<file path="src/rtl/ddr4_rx_align_pkg.sv">
// rtl/ddr4_rx_align_pkg.sv - shared types and constants for the DDR4 lane RX aligner
//
// Purpose: training FSM state encoding, default training word, delay-line
// direction codes and the tap-counter width helper.
// Ports: none (package).

package ddr4_rx_align_pkg;

    typedef enum logic [3:0] {
        ST_IDLE,
        ST_LOAD,
        ST_SETTLE,
        ST_CHECK,
        ST_SLIP,
        ST_EYE_CLR,
        ST_EYE_SAMPLE,
        ST_MOVE,
        ST_DONE,
        ST_ERROR
    } state_t;

    localparam logic [7:0] DEFAULT_TRAIN_PATTERN = 8'hB4;

    localparam logic DIR_INC = 1'b1;
    localparam logic DIR_DEC = 1'b0;

    // Width of a counter spanning 0..taps-1; never narrower than one bit.
    function automatic int tap_width(input int taps);
        return (taps <= 2) ? 1 : $clog2(taps);
    endfunction

endpackage

</file>
<file path="src/rtl/ddr4_rx_pattern_checker.sv">
// rtl/ddr4_rx_pattern_checker.sv - consecutive training-word match counter
//
// Purpose: compares each sampled word against the training pattern and counts
// consecutive matches; lock fires on the word that completes MATCH_COUNT.
// Ports:
//   clk, rst      rising-edge clock, synchronous active-high reset
//   clear         restart the run of matches
//   sample        the current word is to be judged this cycle
//   data[7:0]     deserialized word
//   match         data equals the pattern (combinational)
//   lock          this sampled word completes the required run (combinational)

module ddr4_rx_pattern_checker
    import ddr4_rx_align_pkg::*;
#(
    parameter logic [7:0] PATTERN     = DEFAULT_TRAIN_PATTERN,
    parameter int         MATCH_COUNT = 16
) (
    input  logic       clk,
    input  logic       rst,
    input  logic       clear,
    input  logic       sample,
    input  logic [7:0] data,
    output logic       match,
    output logic       lock
);

    localparam logic [7:0] MATCH_LAST = 8'(MATCH_COUNT - 1);

    logic [7:0] run_q;

    assign match = (data == PATTERN);
    assign lock  = sample && match && (run_q == MATCH_LAST);

    // A mismatch breaks the run; a completed run also restarts so a later
    // retrain never inherits a stale count.
    always_ff @(posedge clk) begin
        if (rst || clear || (sample && (!match || lock))) begin
            run_q <= 8'd0;
        end else if (sample) begin
            run_q <= run_q + 8'd1;
        end
    end

endmodule

</file>
<file path="src/rtl/ddr4_lane_rx_align.sv">
// rtl/ddr4_lane_rx_align.sv - DDR4 lane read-leveling, bit-slip word alignment and eye centring
//
// Purpose: slips the 1:8 IOD deserializer until the training word locks, then
// steps the input delay line from the eye-monitor early/late flags until the
// sample point is centred, then forwards aligned read words.
// Ports:
//   FAB_CLK, RX_SYNC_RST          clock, synchronous active-high reset
//   TRAIN_START                   one-cycle (re)train request (IDLE/DONE/ERROR only)
//   RX_DATA[7:0]                  deserialized word, bit 0 earliest
//   EYE_MONITOR_EARLY/LATE        sticky eye flags
//   DELAY_LINE_OUT_OF_RANGE       delay-line limit flag
//   RX_BIT_SLIP                   slip pulse
//   DELAY_LINE_LOAD/MOVE          delay-line load / one-tap move pulses
//   DELAY_LINE_DIRECTION          1 = more delay
//   EYE_MONITOR_CLEAR_FLAGS       flag clear pulse
//   RD_EN, RD_DATA, RD_VALID      read window in, registered aligned word out
//   TRAIN_DONE, TRAIN_ERR         training status levels
//   SLIP_COUNT, TAP_COUNT         slips applied, net taps moved since load

module ddr4_lane_rx_align
    import ddr4_rx_align_pkg::*;
#(
    parameter logic [7:0] TRAIN_PATTERN = DEFAULT_TRAIN_PATTERN,
    parameter int         MATCH_COUNT   = 16,
    parameter int         SETTLE_CYCLES = 4,
    parameter int         DELAY_TAPS    = 128,
    localparam int        TAP_W         = tap_width(DELAY_TAPS)
) (
    input  logic             FAB_CLK,
    input  logic             RX_SYNC_RST,
    input  logic             TRAIN_START,
    input  logic [7:0]       RX_DATA,
    input  logic             EYE_MONITOR_EARLY,
    input  logic             EYE_MONITOR_LATE,
    input  logic             DELAY_LINE_OUT_OF_RANGE,
    output logic             RX_BIT_SLIP,
    output logic             DELAY_LINE_LOAD,
    output logic             DELAY_LINE_MOVE,
    output logic             DELAY_LINE_DIRECTION,
    output logic             EYE_MONITOR_CLEAR_FLAGS,
    input  logic             RD_EN,
    output logic [7:0]       RD_DATA,
    output logic             RD_VALID,
    output logic             TRAIN_DONE,
    output logic             TRAIN_ERR,
    output logic [2:0]       SLIP_COUNT,
    output logic [TAP_W-1:0] TAP_COUNT
);

    localparam logic [3:0]       SETTLE_LAST = 4'(SETTLE_CYCLES - 1);
    localparam logic [TAP_W-1:0] TAP_MAX     = TAP_W'(DELAY_TAPS - 1);

    state_t           state_q, state_d;
    state_t           ret_q, ret_d;
    logic [3:0]       settle_q, settle_d;
    logic [2:0]       slip_q, slip_d;
    logic [TAP_W-1:0] tap_q, tap_d;
    logic             prev_valid_q, prev_valid_d;
    logic             prev_dir_q, prev_dir_d;
    logic             dir_q, dir_d;
    logic             load_q, load_d;
    logic             bslip_q, bslip_d;
    logic             move_q, move_d;
    logic             clr_q, clr_d;
    logic             done_q, done_d;
    logic             err_q, err_d;
    logic [7:0]       rd_data_q, rd_data_d;
    logic             rd_valid_q, rd_valid_d;

    logic match, lock;
    logic want_inc, want_dec, want_dir;

    ddr4_rx_pattern_checker #(
        .PATTERN     (TRAIN_PATTERN),
        .MATCH_COUNT (MATCH_COUNT)
    ) u_checker (
        .clk    (FAB_CLK),
        .rst    (RX_SYNC_RST),
        .clear  ((state_q == ST_LOAD) || (state_q == ST_SLIP)),
        .sample (state_q == ST_CHECK),
        .data   (RX_DATA),
        .match  (match),
        .lock   (lock)
    );

    // Both flags set is as inconclusive as neither: stop where we are.
    assign want_inc = EYE_MONITOR_EARLY && !EYE_MONITOR_LATE;
    assign want_dec = EYE_MONITOR_LATE && !EYE_MONITOR_EARLY;
    assign want_dir = want_inc ? DIR_INC : DIR_DEC;

    always_comb begin
        state_d      = state_q;
        ret_d        = ret_q;
        settle_d     = settle_q;
        slip_d       = slip_q;
        tap_d        = tap_q;
        prev_valid_d = prev_valid_q;
        prev_dir_d   = prev_dir_q;
        dir_d        = dir_q;
        rd_data_d    = rd_data_q;

        unique case (state_q)
            ST_IDLE: begin
                if (TRAIN_START) state_d = ST_LOAD;
            end
            ST_LOAD: begin
                state_d  = ST_SETTLE;
                ret_d    = ST_CHECK;
                settle_d = 4'd0;
            end
            ST_SETTLE: begin
                if (DELAY_LINE_OUT_OF_RANGE)      state_d = ST_ERROR;
                else if (settle_q == SETTLE_LAST) state_d = ret_q;
                else                              settle_d = settle_q + 4'd1;
            end
            ST_CHECK: begin
                if (lock)        state_d = ST_EYE_CLR;
                else if (!match) state_d = ST_SLIP;
            end
            ST_SLIP: begin
                // Seven slips cover every rotation of an 8-bit word.
                if (slip_q == 3'd7) begin
                    state_d = ST_ERROR;
                end else begin
                    slip_d   = slip_q + 3'd1;
                    state_d  = ST_SETTLE;
                    ret_d    = ST_CHECK;
                    settle_d = 4'd0;
                end
            end
            ST_EYE_CLR: begin
                state_d  = ST_SETTLE;
                ret_d    = ST_EYE_SAMPLE;
                settle_d = 4'd0;
            end
            ST_EYE_SAMPLE: begin
                if (DELAY_LINE_OUT_OF_RANGE) begin
                    state_d = ST_ERROR;
                end else if (want_inc == want_dec) begin
                    state_d = ST_DONE;
                end else if (prev_valid_q && (prev_dir_q != want_dir)) begin
                    // Flag flipped sides after a step: we just crossed the centre.
                    state_d = ST_DONE;
                end else if ((want_inc && tap_q == TAP_MAX) ||
                             (want_dec && tap_q == '0)) begin
                    state_d = ST_ERROR;
                end else begin
                    state_d = ST_MOVE;
                    dir_d   = want_dir;
                end
            end
            ST_MOVE: begin
                tap_d        = (dir_q == DIR_INC) ? tap_q + TAP_W'(1) : tap_q - TAP_W'(1);
                prev_valid_d = 1'b1;
                prev_dir_d   = dir_q;
                if (DELAY_LINE_OUT_OF_RANGE) begin
                    state_d = ST_ERROR;
                end else begin
                    state_d  = ST_SETTLE;
                    ret_d    = ST_EYE_CLR;
                    settle_d = 4'd0;
                end
            end
            ST_DONE: begin
                rd_data_d = RX_DATA;
                if (TRAIN_START) state_d = ST_LOAD;
            end
            ST_ERROR: begin
                if (TRAIN_START) state_d = ST_LOAD;
            end
            default: state_d = ST_IDLE;
        endcase

        // Clear on entry so the LOAD cycle already reports zero counts.
        if (state_d == ST_LOAD) begin
            slip_d       = 3'd0;
            tap_d        = '0;
            prev_valid_d = 1'b0;
        end

        // Pulses and levels are decoded from the next state and registered,
        // so each is glitch-free and aligned with its state's single cycle.
        load_d     = (state_d == ST_LOAD);
        bslip_d    = (state_d == ST_SLIP) && (slip_q != 3'd7);
        move_d     = (state_d == ST_MOVE);
        clr_d      = (state_d == ST_EYE_CLR);
        done_d     = (state_d == ST_DONE);
        err_d      = (state_d == ST_ERROR);
        rd_valid_d = (state_q == ST_DONE) && (state_d == ST_DONE) && RD_EN;
    end

    always_ff @(posedge FAB_CLK) begin
        if (RX_SYNC_RST) begin
            state_q      <= ST_IDLE;
            ret_q        <= ST_IDLE;
            settle_q     <= 4'd0;
            slip_q       <= 3'd0;
            tap_q        <= '0;
            prev_valid_q <= 1'b0;
            prev_dir_q   <= 1'b0;
            dir_q        <= 1'b0;
            load_q       <= 1'b0;
            bslip_q      <= 1'b0;
            move_q       <= 1'b0;
            clr_q        <= 1'b0;
            done_q       <= 1'b0;
            err_q        <= 1'b0;
            rd_data_q    <= 8'd0;
            rd_valid_q   <= 1'b0;
        end else begin
            state_q      <= state_d;
            ret_q        <= ret_d;
            settle_q     <= settle_d;
            slip_q       <= slip_d;
            tap_q        <= tap_d;
            prev_valid_q <= prev_valid_d;
            prev_dir_q   <= prev_dir_d;
            dir_q        <= dir_d;
            load_q       <= load_d;
            bslip_q      <= bslip_d;
            move_q       <= move_d;
            clr_q        <= clr_d;
            done_q       <= done_d;
            err_q        <= err_d;
            rd_data_q    <= rd_data_d;
            rd_valid_q   <= rd_valid_d;
        end
    end

    assign RX_BIT_SLIP             = bslip_q;
    assign DELAY_LINE_LOAD         = load_q;
    assign DELAY_LINE_MOVE         = move_q;
    assign DELAY_LINE_DIRECTION    = dir_q;
    assign EYE_MONITOR_CLEAR_FLAGS = clr_q;
    assign RD_DATA                 = rd_data_q;
    assign RD_VALID                = rd_valid_q;
    assign TRAIN_DONE              = done_q;
    assign TRAIN_ERR               = err_q;
    assign SLIP_COUNT              = slip_q;
    assign TAP_COUNT               = tap_q;

endmodule

</file>
<file path="config.mk">
export PLATFORM = ihp-sg13g2
export DESIGN_NAME = ddr4_lane_rx_align
export DESIGN_NICKNAME = d
export VERILOG_FILES = /design/src/rtl/ddr4_rx_align_pkg.sv /design/src/rtl/ddr4_rx_pattern_checker.sv /design/src/rtl/ddr4_lane_rx_align.sv
export SDC_FILE = /design/constraint.sdc
export NUM_CORES = 1
export LEC_CHECK = 0
export BUFFER_PORTS_ARGS = -buffer_cell sg13g2_buf_1
export CORE_ASPECT_RATIO = 1.75
export CORE_MARGIN = 20
export CORE_UTILIZATION = 50
export DETAILED_ROUTE_END_ITERATION = 16
export GPL_ROUTABILITY_DRIVEN = 0
export GPL_TIMING_DRIVEN = 0
export PLACE_DENSITY = 0.73
export SLEW_MARGIN = 30
export SYNTH_ARGS = -nofsm -noshare
export SYNTH_HDL_FRONTEND = slang
export SYNTH_SLANG_ARGS = --single-unit
</file>
<file path="constraint.sdc">
create_clock -name FAB_CLK -period 1.8 [get_ports FAB_CLK]
set_input_delay 0.36 -clock FAB_CLK [delete_from_list [all_inputs] [get_ports FAB_CLK]]
set_output_delay 0.36 -clock FAB_CLK [all_outputs]
set_load 0.1 [all_outputs]
</file>
==> flow_metrics.py, run 1 <==
metrics = {
    "outcome": {
        "status": "complete, no violations",
    },
    "sta": {
        "report.final.slew_viol_count": 0,
        "finalClockSkew_ns": 0.00776,
        "drv_fanout": 0,
        "relSlewSlack_pct": 80.2,
        "setup_viol": 0,
        "hold_viol": 0,
        "grt_setup_unrepaired": "false",
        "fmax_mhz": 590,
        "finalCriticalPeriod_ns": 1.70,
        "worst_pin_slew_ns": 0.496,
        "finalCritPeriodShare_pct": 94.2,
    },
    "pwr": {
        "ir_drop_v": 0.00265,
        "p_leak_nw": 222,
        "finalPower_mw": 2.02,
        "switching_share_pct": 16.8,
        "power.internal_mw": 1.68,
        "p_switching_mw": 0.340,
        "p_comb_share_pct": 9.0,
        "power_frac_seq_pct": 71.0,
        "p_per_area_nw_per_um2": 371,
        "pwr-share-clk_pct": 20.0,
    },
    "setup_path": {
        "cp_data_arrival_time_ns": 1.80,
        "path_max_fanout": 8,
        "cp-startpoint": "state_q[0]",
        "critPathTopFamily": "simple AND/OR/NAND/NOR gates",
        "path_buf_inv": 4,
        "slowest_delay_ns": 0.20,
        "critPathKind": "register to register",
        "crit_chain": "buf_8 -> buf_1 -> nor2_1 -> and2_1 -> nand3_1 -> and3_1 -> nor4_2 -> buf_8 -> buf_2 -> nor3_1",
        "rr_startpoint": "state_q[0]",
        "path_common_cell": "buf_8",
        "startpoint_type": "register",
        "cp_slowest_cell": "dfrbpq_1",
        "cp_data_required_time_ns": 1.90,
        "worstSetupEndpointType": "register",
    },
    "synth": {
        "yosysWarnings": 1,
        "netlist_area_um2": 4600,
        "synth_xor_area_share_pct": 5.99,
        "synthTopCellsByArea": "dfrbpq_1 (50%), mux2_1 (4.7%), nor2_1 (4.4%)",
        "synth_area_leader_cell": "dfrbpq_1",
        "synth_compound_area_share_pct": 6.89,
        "synth_comb_area_leader": "simple AND/OR/NAND/NOR gates",
        "ys_types": 34,
        "synth_top_area_share_pct": 50.0,
        "synth_area_per_cell_um2": 16.9,
        "synthCells": 273,
        "synth-seq-area-share_pct": 50.0,
        "synth-simple-area-share_pct": 27.6,
        "synth-seq-cells": 47,
        "synthMuxAreaShare_pct": 5.16,
    },
    "grt": {
        "overflow": 0,
        "grt.total_usage_pct": 6.64,
        "antenna_found_initial": 0,
        "grt_max_degree": 9,
        "grt_pass1_vias": 2072,
        "grt_pass1_wl_um": 13500,
    },
    "final_layout": {
        "final_cell_mix": "buf_1 (52), dfrbpq_1 (47), tiehi (47), nor2_1 (28)",
        "final_common_cell": "buf_1",
        "antenna_cells": 0,
        "final_layout_size_suffix_gt1_share_pct": 6.05,
        "nets": 396,
        "fin_cells": 380,
        "area_delta_synth_final_pct": 18.5,
    },
    "route": {
        "dr.pass1.iters": 4,
        "viasPerCell": 5.62,
        "wl_per_cell_um": 22.7,
        "drc": 0,
        "vias": 2135,
        "wl_um": 8640,
        "route.antenna.remaining_nets": 0,
        "drtIter0Drc": 78,
    },
    "clocking": {
        "clkSlewWorstSetupHoldPaths_ns": 0.05,
        "cts_made_buffers": 9,
        "clk_latency_ns": 0.23,
        "cts_tree": "built",
        "holdBufCountCts": 0,
        "clock-sinks": 47,
        "htreeDepth": 3,
        "cts-root-buf": "buf_4",
        "cts_buffer_depth": 2,
    },
    "die": {
        "die_h_um": 167,
        "row_count": 32,
        "fp.dieArea_um2": 18800,
        "core_region_area_um2": 8710,
        "nWellTaps": 0,
        "die_width_um": 113,
        "initial_core_util_pct": 52.9,
        "num_io_pins": 41,
    },
    "placed_design": {
        "io_buffers": 40,
        "dp_cells": 367,
        "dp_hpwl_um": 6980,
    },
    "hold_path": {
        "hold_path.class": "input pin to register",
        "hp-start": "RD_EN",
    },
    "run": {
        "cap_viol_max_count": 0,
    },
}
-- path summary, 6_finish.rpt --
check,depth (start not counted),to,slack (ns)
setup / recovery,10,TAP_COUNT[0],0.10
hold reg to reg,2,ret_q[1],0.31
hold / removal,2,RD_VALID,0.28
setup reg to reg,10,TAP_COUNT[0],0.10
-- power groups by stage --
stage	combinational [mW]	sequential [mW]	clock (mW)
final	0.182	1.44	0.405
after floorplan	0.107	1.47	0
after global routing	0.198	1.43	0.459
after global placement	0.165	1.45	0
after detailed placement	0.174	1.46	0
after CTS	0.176	1.44	0.420
-- cell families after synthesis --
logic type             Yosys count
AND/OR/NAND/NOR                139
AO/OA/AOI/OAI                   32
other                            1
buffers and inverters           22
flip-flops                      47
XOR/XNOR                        19
multiplexers                    13
-- layer usage --
metal | track usage [%] | vias up | routed length [um]
Metal1 | - | 1149 | -
Metal2 | 19.7 | 919 | 5190
Metal3 | 8.13 | 65 | 3030
Metal4 | 0.125 | 2 | 386
Metal5 | 0 | - | 26
-- timing repair --
item	CTS	global route
resized for setup	0	2
setup buffers	2	1
pin swaps	2	3
cloned	0	0
setup endpoints to repair	8	8
-- Yosys cell counts --
cell,n
dfrbpq_1,47
nor2_1,28
nand2_1,19
nor3_1,19
nand3_1,15
and2_1,13
inv_1,13
a21oi_1,12
mux2_1,12
o21ai_1,12
nor4_1,10
xor2_1,10
nand2b_1,9
xnor2_1,9
nand4_1,7
buf_1,4
nor2b_1,4
or2_1,4
a21o_1,3
a22oi_1,3
and3_1,3
buf_8,3
a221oi_1,2
nor4_2,2
and4_1,1
buf_4,1
inv_2,1
mux2_2,1
nand2b_2,1
nand3b_1,1
nor2b_2,1
or3_2,1
or4_1,1
tiehi,1
-- sequential cells by signal, summed over array words and instances, names as in the netlist --
register / count
EYE_MONITOR_CLEAR_FLAGS: 1
TAP_COUNT: 7
prev_valid_q: 1
TRAIN_DONE: 1
prev_dir_q: 1
DELAY_LINE_DIRECTION: 1
DELAY_LINE_MOVE: 1
settle_q: 4
RD_DATA: 8
RD_VALID: 1
RX_BIT_SLIP: 1
u_checker.run_q: 8
SLIP_COUNT: 3
state_q: 4
TRAIN_ERR: 1
DELAY_LINE_LOAD: 1
ret_q: 3
-- per-stage QoR --
step                setup TNS [ns]  hold slack, ns  area [um^2]  util (%)  setup WS [ns]
floorplan                        0           0.267         4940         -          0.256
global placement                 0           0.282         5230      60.0          0.118
detailed placement          -0.762           0.293         5290      60.7         -0.106
CTS                              0           0.270         5440      62.4         0.0265
global route                     0           0.258         5460      62.6         0.0225
finish                           0           0.283         5460      62.6          0.104
-- cell type report --
class | instances | area (um^2)
Fill cell | 475 | 3250
Sequential cell | 47 | 2300
Multi-Input combinational cell | 203 | 2100
Timing Repair Buffer | 51 | 381
Tie cell | 47 | 341
Clock buffer | 9 | 131
Buffer | 8 | 114
Inverter | 14 | 78.0
Clock inverter | 1 | 5.44
(Power assumes the default switching activity.)
==> run 2: changes to the inputs <==
--- a/config.mk
+++ b/config.mk
@@ -5,14 +5,14 @@
 export SDC_FILE = /design/constraint.sdc
 export NUM_CORES = 1
 export LEC_CHECK = 0
-export BUFFER_PORTS_ARGS = -buffer_cell sg13g2_buf_1
 export CORE_ASPECT_RATIO = 1.75
 export CORE_MARGIN = 20
 export CORE_UTILIZATION = 50
 export DETAILED_ROUTE_END_ITERATION = 16
+export DONT_BUFFER_PORTS = 1
 export GPL_ROUTABILITY_DRIVEN = 0
 export GPL_TIMING_DRIVEN = 0
-export PLACE_DENSITY = 0.73
+export PLACE_DENSITY = 0.67
 export SLEW_MARGIN = 30
 export SYNTH_ARGS = -nofsm -noshare
 export SYNTH_HDL_FRONTEND = slang
==> constraint.sdc (replaced) <==
create_clock -name FAB_CLK -period 1.9 [get_ports FAB_CLK]
set_input_delay 0.38 -clock FAB_CLK [delete_from_list [all_inputs] [get_ports FAB_CLK]]
set_output_delay 0.38 -clock FAB_CLK [all_outputs]
set_load 0.1 [all_outputs]
==> run 2 against run 1 <==
Final cell count down 9.5%. Worst setup slack worse by 0.013 ns. Register-to-register slack about the same. Die area unchanged. Highest routed layer is now Metal4. Non-clock buffer count down 36. Largest power group unchanged. Maximum frequency fell by 6.2%. Critical endpoint unchanged. Sequential power decreased by 4%. Critical path depth down 1. Critical path type unchanged.
==> flow_metrics.py, run 2 (synthesis gave the netlist of run 1 again) <==
metrics = {
    "outcome": {
        "status": "complete, no violations",
    },
    "die": {
        "num_io_pins": 41,
        "die_h_um": 167,
        "nWellTaps": 0,
        "core_region_area_um2": 8710,
        "row_count": 32,
        "initial_core_util_pct": 52.9,
        "die_width_um": 113,
        "fp.dieArea_um2": 18800,
    },
    "final_layout": {
        "fin_area_um2": 5210,
        "final_cell_mix": "tiehi (47), dfrbpq_1 (38), nor2_1 (27), nand2_1 (19), nor3_1 (19)",
        "nets": 360,
        "fin_util_pct": 59.8,
        "nFillCells": 492,
        "final_layout_size_suffix_gt1_share_pct": 9.30,
        "final_common_cell": "tiehi",
        "multi_input_area_um2": 2110,
        "antenna_cells": 0,
        "register_area_um2": 2320,
        "area_delta_synth_final_pct": 13.1,
    },
    "clocking": {
        "cts_buffer_depth": 2,
        "clkSlewWorstSetupHoldPaths_ns": 0.05,
        "clock-sinks": 47,
        "cts-root-buf": "buf_4",
        "cts_tree": "built",
        "cts_made_buffers": 9,
        "htreeDepth": 3,
        "holdBufCountCts": 0,
        "clk_latency_ns": 0.24,
    },
    "sta": {
        "fmax_mhz": 553,
        "finalCritPeriodShare_pct": 95.2,
        "finalCriticalPeriod_ns": 1.81,
        "worst_pin_slew_ns": 0.541,
        "finalClockSkew_ns": 0.00574,
        "drv_fanout": 0,
        "report.final.slew_viol_count": 0,
        "relSlewSlack_pct": 78.4,
        "hold_viol": 0,
        "grt_setup_unrepaired": "false",
        "setup_viol": 0,
    },
    "setup_path": {
        "critPathKind": "register to register",
        "startpoint_type": "register",
        "worstSetupEndpointType": "register",
        "path_max_fanout": 8,
        "path_common_cell": "nor4_1",
        "crit_chain": "inv_1 -> nor4_1 -> nor4_1 -> and2_1 -> nor4_2 -> buf_2 -> buf_8 -> buf_1 -> nor3_1",
        "slowest_delay_ns": 0.49,
        "cp_data_arrival_time_ns": 1.92,
        "cp_data_required_time_ns": 2.01,
        "cp_slowest_cell": "dfrbpq_1",
    },
    "route": {
        "dr.pass1.iters": 4,
        "vias": 2065,
        "drc": 0,
        "route.antenna.remaining_nets": 0,
        "drtIter0Drc": 107,
        "viasPerCell": 6.00,
        "wl_um": 8280,
        "wl_per_cell_um": 24.1,
    },
    "grt": {
        "antenna_found_initial": 0,
        "grt_pass1_vias": 1975,
        "grt_max_degree": 9,
        "grt.total_usage_pct": 6.33,
        "grt_pass1_wl_um": 12800,
        "overflow": 0,
    },
    "placed_design": {
        "io_buffers": 0,
        "place_area_um2": 5000,
        "dp_hpwl_um": 6640,
    },
    "pwr": {
        "power.internal_mw": 1.59,
        "p_switching_mw": 0.318,
        "ir_drop_v": 0.00447,
        "p_per_area_nw_per_um2": 366,
        "p_leak_nw": 233,
        "power_frac_seq_pct": 72.5,
        "switching_share_pct": 16.7,
        "pwr-share-clk_pct": 20.2,
        "p_comb_share_pct": 7.3,
    },
    "hold_path": {
        "hold_path.class": "input pin to register",
    },
    "run": {
        "cap_viol_max_count": 0,
    },
}
==> run 2: path summary, 6_finish.rpt <==
check	from	cells past startpoint	slack, ns	end
min reg2reg	ret_q[1]	2	0.30	ret_q[1]
min	RX_SYNC_RST	1	0.24	state_q[3]
max	TAP_COUNT[6]	9	0.09	TAP_COUNT[0]
max reg2reg	TAP_COUNT[6]	9	0.09	TAP_COUNT[0]
==> run 2: through the flow <==
step                      total power, mW  hold WS [ns]  std cells  setup TNS (ns)  setup WS, ns
final                                1.91         0.236        344               0        0.0913
after global routing                 1.97         0.210        344               0       0.00374
after CTS                            1.91         0.224        340               0        0.0109
after detailed placement             1.53         0.285        327           -2.01        -0.266
after global placement               1.52         0.283        319          -0.286       -0.0362
after floorplan                      1.50         0.267        319               0         0.356
==> run 2: power groups by stage <==
| stage | sequential (mW) | clock, mW | combinational [mW] |
|---|---|---|---|
| floorplan | 1.40 | 0 | 0.101 |
| finish | 1.38 | 0.386 | 0.139 |
| detailed placement | 1.40 | 0 | 0.130 |
| CTS | 1.38 | 0.401 | 0.131 |
| global placement | 1.40 | 0 | 0.124 |
| global route | 1.38 | 0.439 | 0.154 |
==> run 2: layout make-up <==
cell class / count / area share [%]
buffer: 8 / 2.20
clock buffer: 9 / 2.51
clock inverter: 1 / 0.105
inverter: 14 / 1.50
multi-input combinational: 203 / 40.5
sequential: 47 / 44.5
tie: 47 / 6.55
timing repair buffer: 15 / 2.16
==> run 2: worst max-delay path, delay by kind of cell (launching register included) <==
kind	cells	cell delay, ns
flip-flops	1	0.49
AND/OR/NAND/NOR	5	0.66
buffers and inverters	4	0.53
==> run 2: timing repair <==
action	CTS	global route
endpoints found under the setup margin	11	8
setup buffers	3	4
pin swaps	2	2
gates resized for setup	8	2
gates cloned	0	0
==> run 2: metal layers <==
layer	wire length (um)	GRT usage, %	vias to the layer above
Metal1	-	-	1081
Metal2	4790	18.2	912
Metal3	3070	8.11	72
Metal4	429	0.151	0
Metal5	0	0	-
==> run 3: changes to the inputs <==
--- a/config.mk
+++ b/config.mk
@@ -5,7 +5,7 @@
 export SDC_FILE = /design/constraint.sdc
 export NUM_CORES = 1
 export LEC_CHECK = 0
-export CORE_ASPECT_RATIO = 1.75
+export CORE_ASPECT_RATIO = 1.2
 export CORE_MARGIN = 20
 export CORE_UTILIZATION = 50
 export DETAILED_ROUTE_END_ITERATION = 16
==> run 3 against run 2 <==
Maximum frequency rose by 1.5%. Flip-flop and latch count did not move. First-iteration DRC count fell by 9.3%. Sequential power barely moved. Clock skew barely moved. Combinational power fell by 4%. Power fell by 0.57%. Hold slack improved by 0.0072 ns. Worst setup slack improved by 0.027 ns. Sequential share of layout area rose by 0.062 points. Routed wire length fell by 4.3%. Largest cell class unchanged.
==> flow_metrics.py, run 3 (synthesis gave the netlist of run 1 again) <==
metrics = {
    "outcome": {
        "status": "complete, no violations",
    },
    "sta": {
        "relSlewSlack_pct": 77.8,
        "setup_viol": 0,
        "finalCriticalPeriod_ns": 1.78,
        "finalCritPeriodShare_pct": 93.8,
        "setup_slack_ns": 0.119,
        "whs_ns": 0.244,
        "worst_pin_slew_ns": 0.556,
        "finalClockSkew_ns": 0.00614,
        "drv_fanout": 0,
        "report.final.slew_viol_count": 0,
        "hold_viol": 0,
        "fmax_mhz": 561,
        "grt_setup_unrepaired": "false",
        "finalSetupTns_ns": 0,
    },
    "final_layout": {
        "final_layout_size_suffix_gt1_share_pct": 9.06,
        "nets": 358,
        "fin_util_pct": 58.3,
        "fin_cells": 342,
        "area_delta_synth_final_pct": 12.9,
        "final_common_cell": "tiehi",
        "final_cell_mix": "tiehi (47), dfrbpq_1 (38), nor2_1 (27), nand2_1 (19), nor3_1 (19)",
        "antenna_cells": 0,
    },
    "placed_design": {
        "pre_cts_slack_ns": -0.162,
        "io_buffers": 0,
        "dp_cells": 327,
        "dp_hpwl_um": 6300,
    },
    "clocking": {
        "htreeDepth": 3,
        "cts_made_buffers": 9,
        "clock-sinks": 47,
        "cts-root-buf": "buf_4",
        "cts_tree": "built",
        "clk_latency_ns": 0.23,
        "clkSlewWorstSetupHoldPaths_ns": 0.05,
        "cts_buffer_depth": 2,
        "holdBufCountCts": 0,
    },
    "die": {
        "die_h_um": 145,
        "initial_core_util_pct": 51.6,
        "num_io_pins": 41,
        "die_width_um": 128,
        "row_count": 27,
        "fp.dieArea_um2": 18500,
        "nWellTaps": 0,
        "core_region_area_um2": 8920,
    },
    "grt": {
        "grt_pass1_vias": 2035,
        "grt_pass1_wl_um": 12800,
        "antenna_found_initial": 0,
        "grt_max_degree": 9,
        "grt.total_usage_pct": 6.18,
        "overflow": 0,
    },
    "route": {
        "drc": 0,
        "route.antenna.remaining_nets": 0,
        "drtIter0Drc": 97,
        "wl_um": 7930,
        "vias": 1982,
        "wl_per_cell_um": 23.2,
        "viasPerCell": 5.80,
        "dr.pass1.iters": 4,
    },
    "setup_path": {
        "crit_chain": "buf_8 -> buf_1 -> nand2b_1 -> nor3_1 -> o21ai_1 -> nand4_1 -> nor4_2 -> buf_8 -> buf_1 -> nor3_1",
        "critPathKind": "register to register",
        "worstSetupEndpointType": "register",
        "path_depth": 10,
        "path_max_fanout": 8,
        "path_buf_inv": 4,
        "cp_data_required_time_ns": 2.01,
        "cp_data_arrival_time_ns": 1.89,
        "slowest_delay_ns": 0.22,
        "startpoint_type": "register",
        "cp_slowest_cell": "nor4_2",
        "critPathTopFamily": "simple AND/OR/NAND/NOR gates",
        "r2r_cells": 10,
    },
    "hold_path": {
        "hold_depth": 1,
        "hold_path.class": "input pin to register",
    },
    "pwr": {
        "p_per_area_nw_per_um2": 365,
        "ir_drop_v": 0.00395,
        "p_leak_nw": 250,
    },
    "run": {
        "cap_viol_max_count": 0,
    },
}
[run 3: changes by cell type in the layout (fill, tap and decap cells not counted)]
cell,delta
buf_2,-2
nor4_1,-1
nor4_2,+1
[run 3: path summary, 6_finish.rpt]
| kind | to | slack (ns) | from |
|---|---|---|---|
| setup / recovery | TAP_COUNT[5] | 0.12 | state_q[1] |
| hold / removal | RD_VALID | 0.24 | RD_EN |
| setup reg to reg | TAP_COUNT[5] | 0.12 | state_q[1] |
| hold reg to reg | prev_dir_q | 0.31 | prev_dir_q |
[run 3: layer usage]
layer	GRT usage [%]	vias to the layer above	routed length [um]
Metal1	-	1074	-
Metal3	9.12	42	3240
Metal2	16.4	866	4500
Metal5	0	-	0
Metal4	0	0	189
[run 3: area by class of cell]
cell class	instances	area, um^2
Fill cell	495	3720
Multi-Input combinational cell	203	2120
Timing Repair Buffer	13	94.3
Tie cell	47	341
Clock inverter	1	5.44
Buffer	8	114
Inverter	14	78.0
Clock buffer	9	131
Sequential cell	47	2320
[run 3: what timing repair did]
action                     4_1_cts  5_1_grt
setup buffers                    0        5
gates resized for setup          7        4
setup endpoints to repair        8        8
pin swaps                        0        3
[run 3: power by group]
group	switching, mW	internal [mW]
Clock	0.205	0.176
Sequential	0.0269	1.36
Combinational	0.0784	0.0544
[run 3: worst register-to-register path: stages (launching register included)]
cell and delay [ns]:
dfrbpq_1 0.20, buf_8 0.08, buf_1 0.16, nand2b_1 0.16, nor3_1 0.08, o21ai_1 0.21, nand4_1 0.16, nor4_2 0.22
buf_8 0.13, buf_1 0.17, nor3_1 0.08
[run 3: metrics by stage]
step / area (um^2) / power [mW]
after CTS: 5150 / 1.91
after global placement: 4940 / 1.52
after floorplan: 4940 / 1.50
after detailed placement: 5000 / 1.53
final: 5200 / 1.90
after global routing: 5200 / 1.97
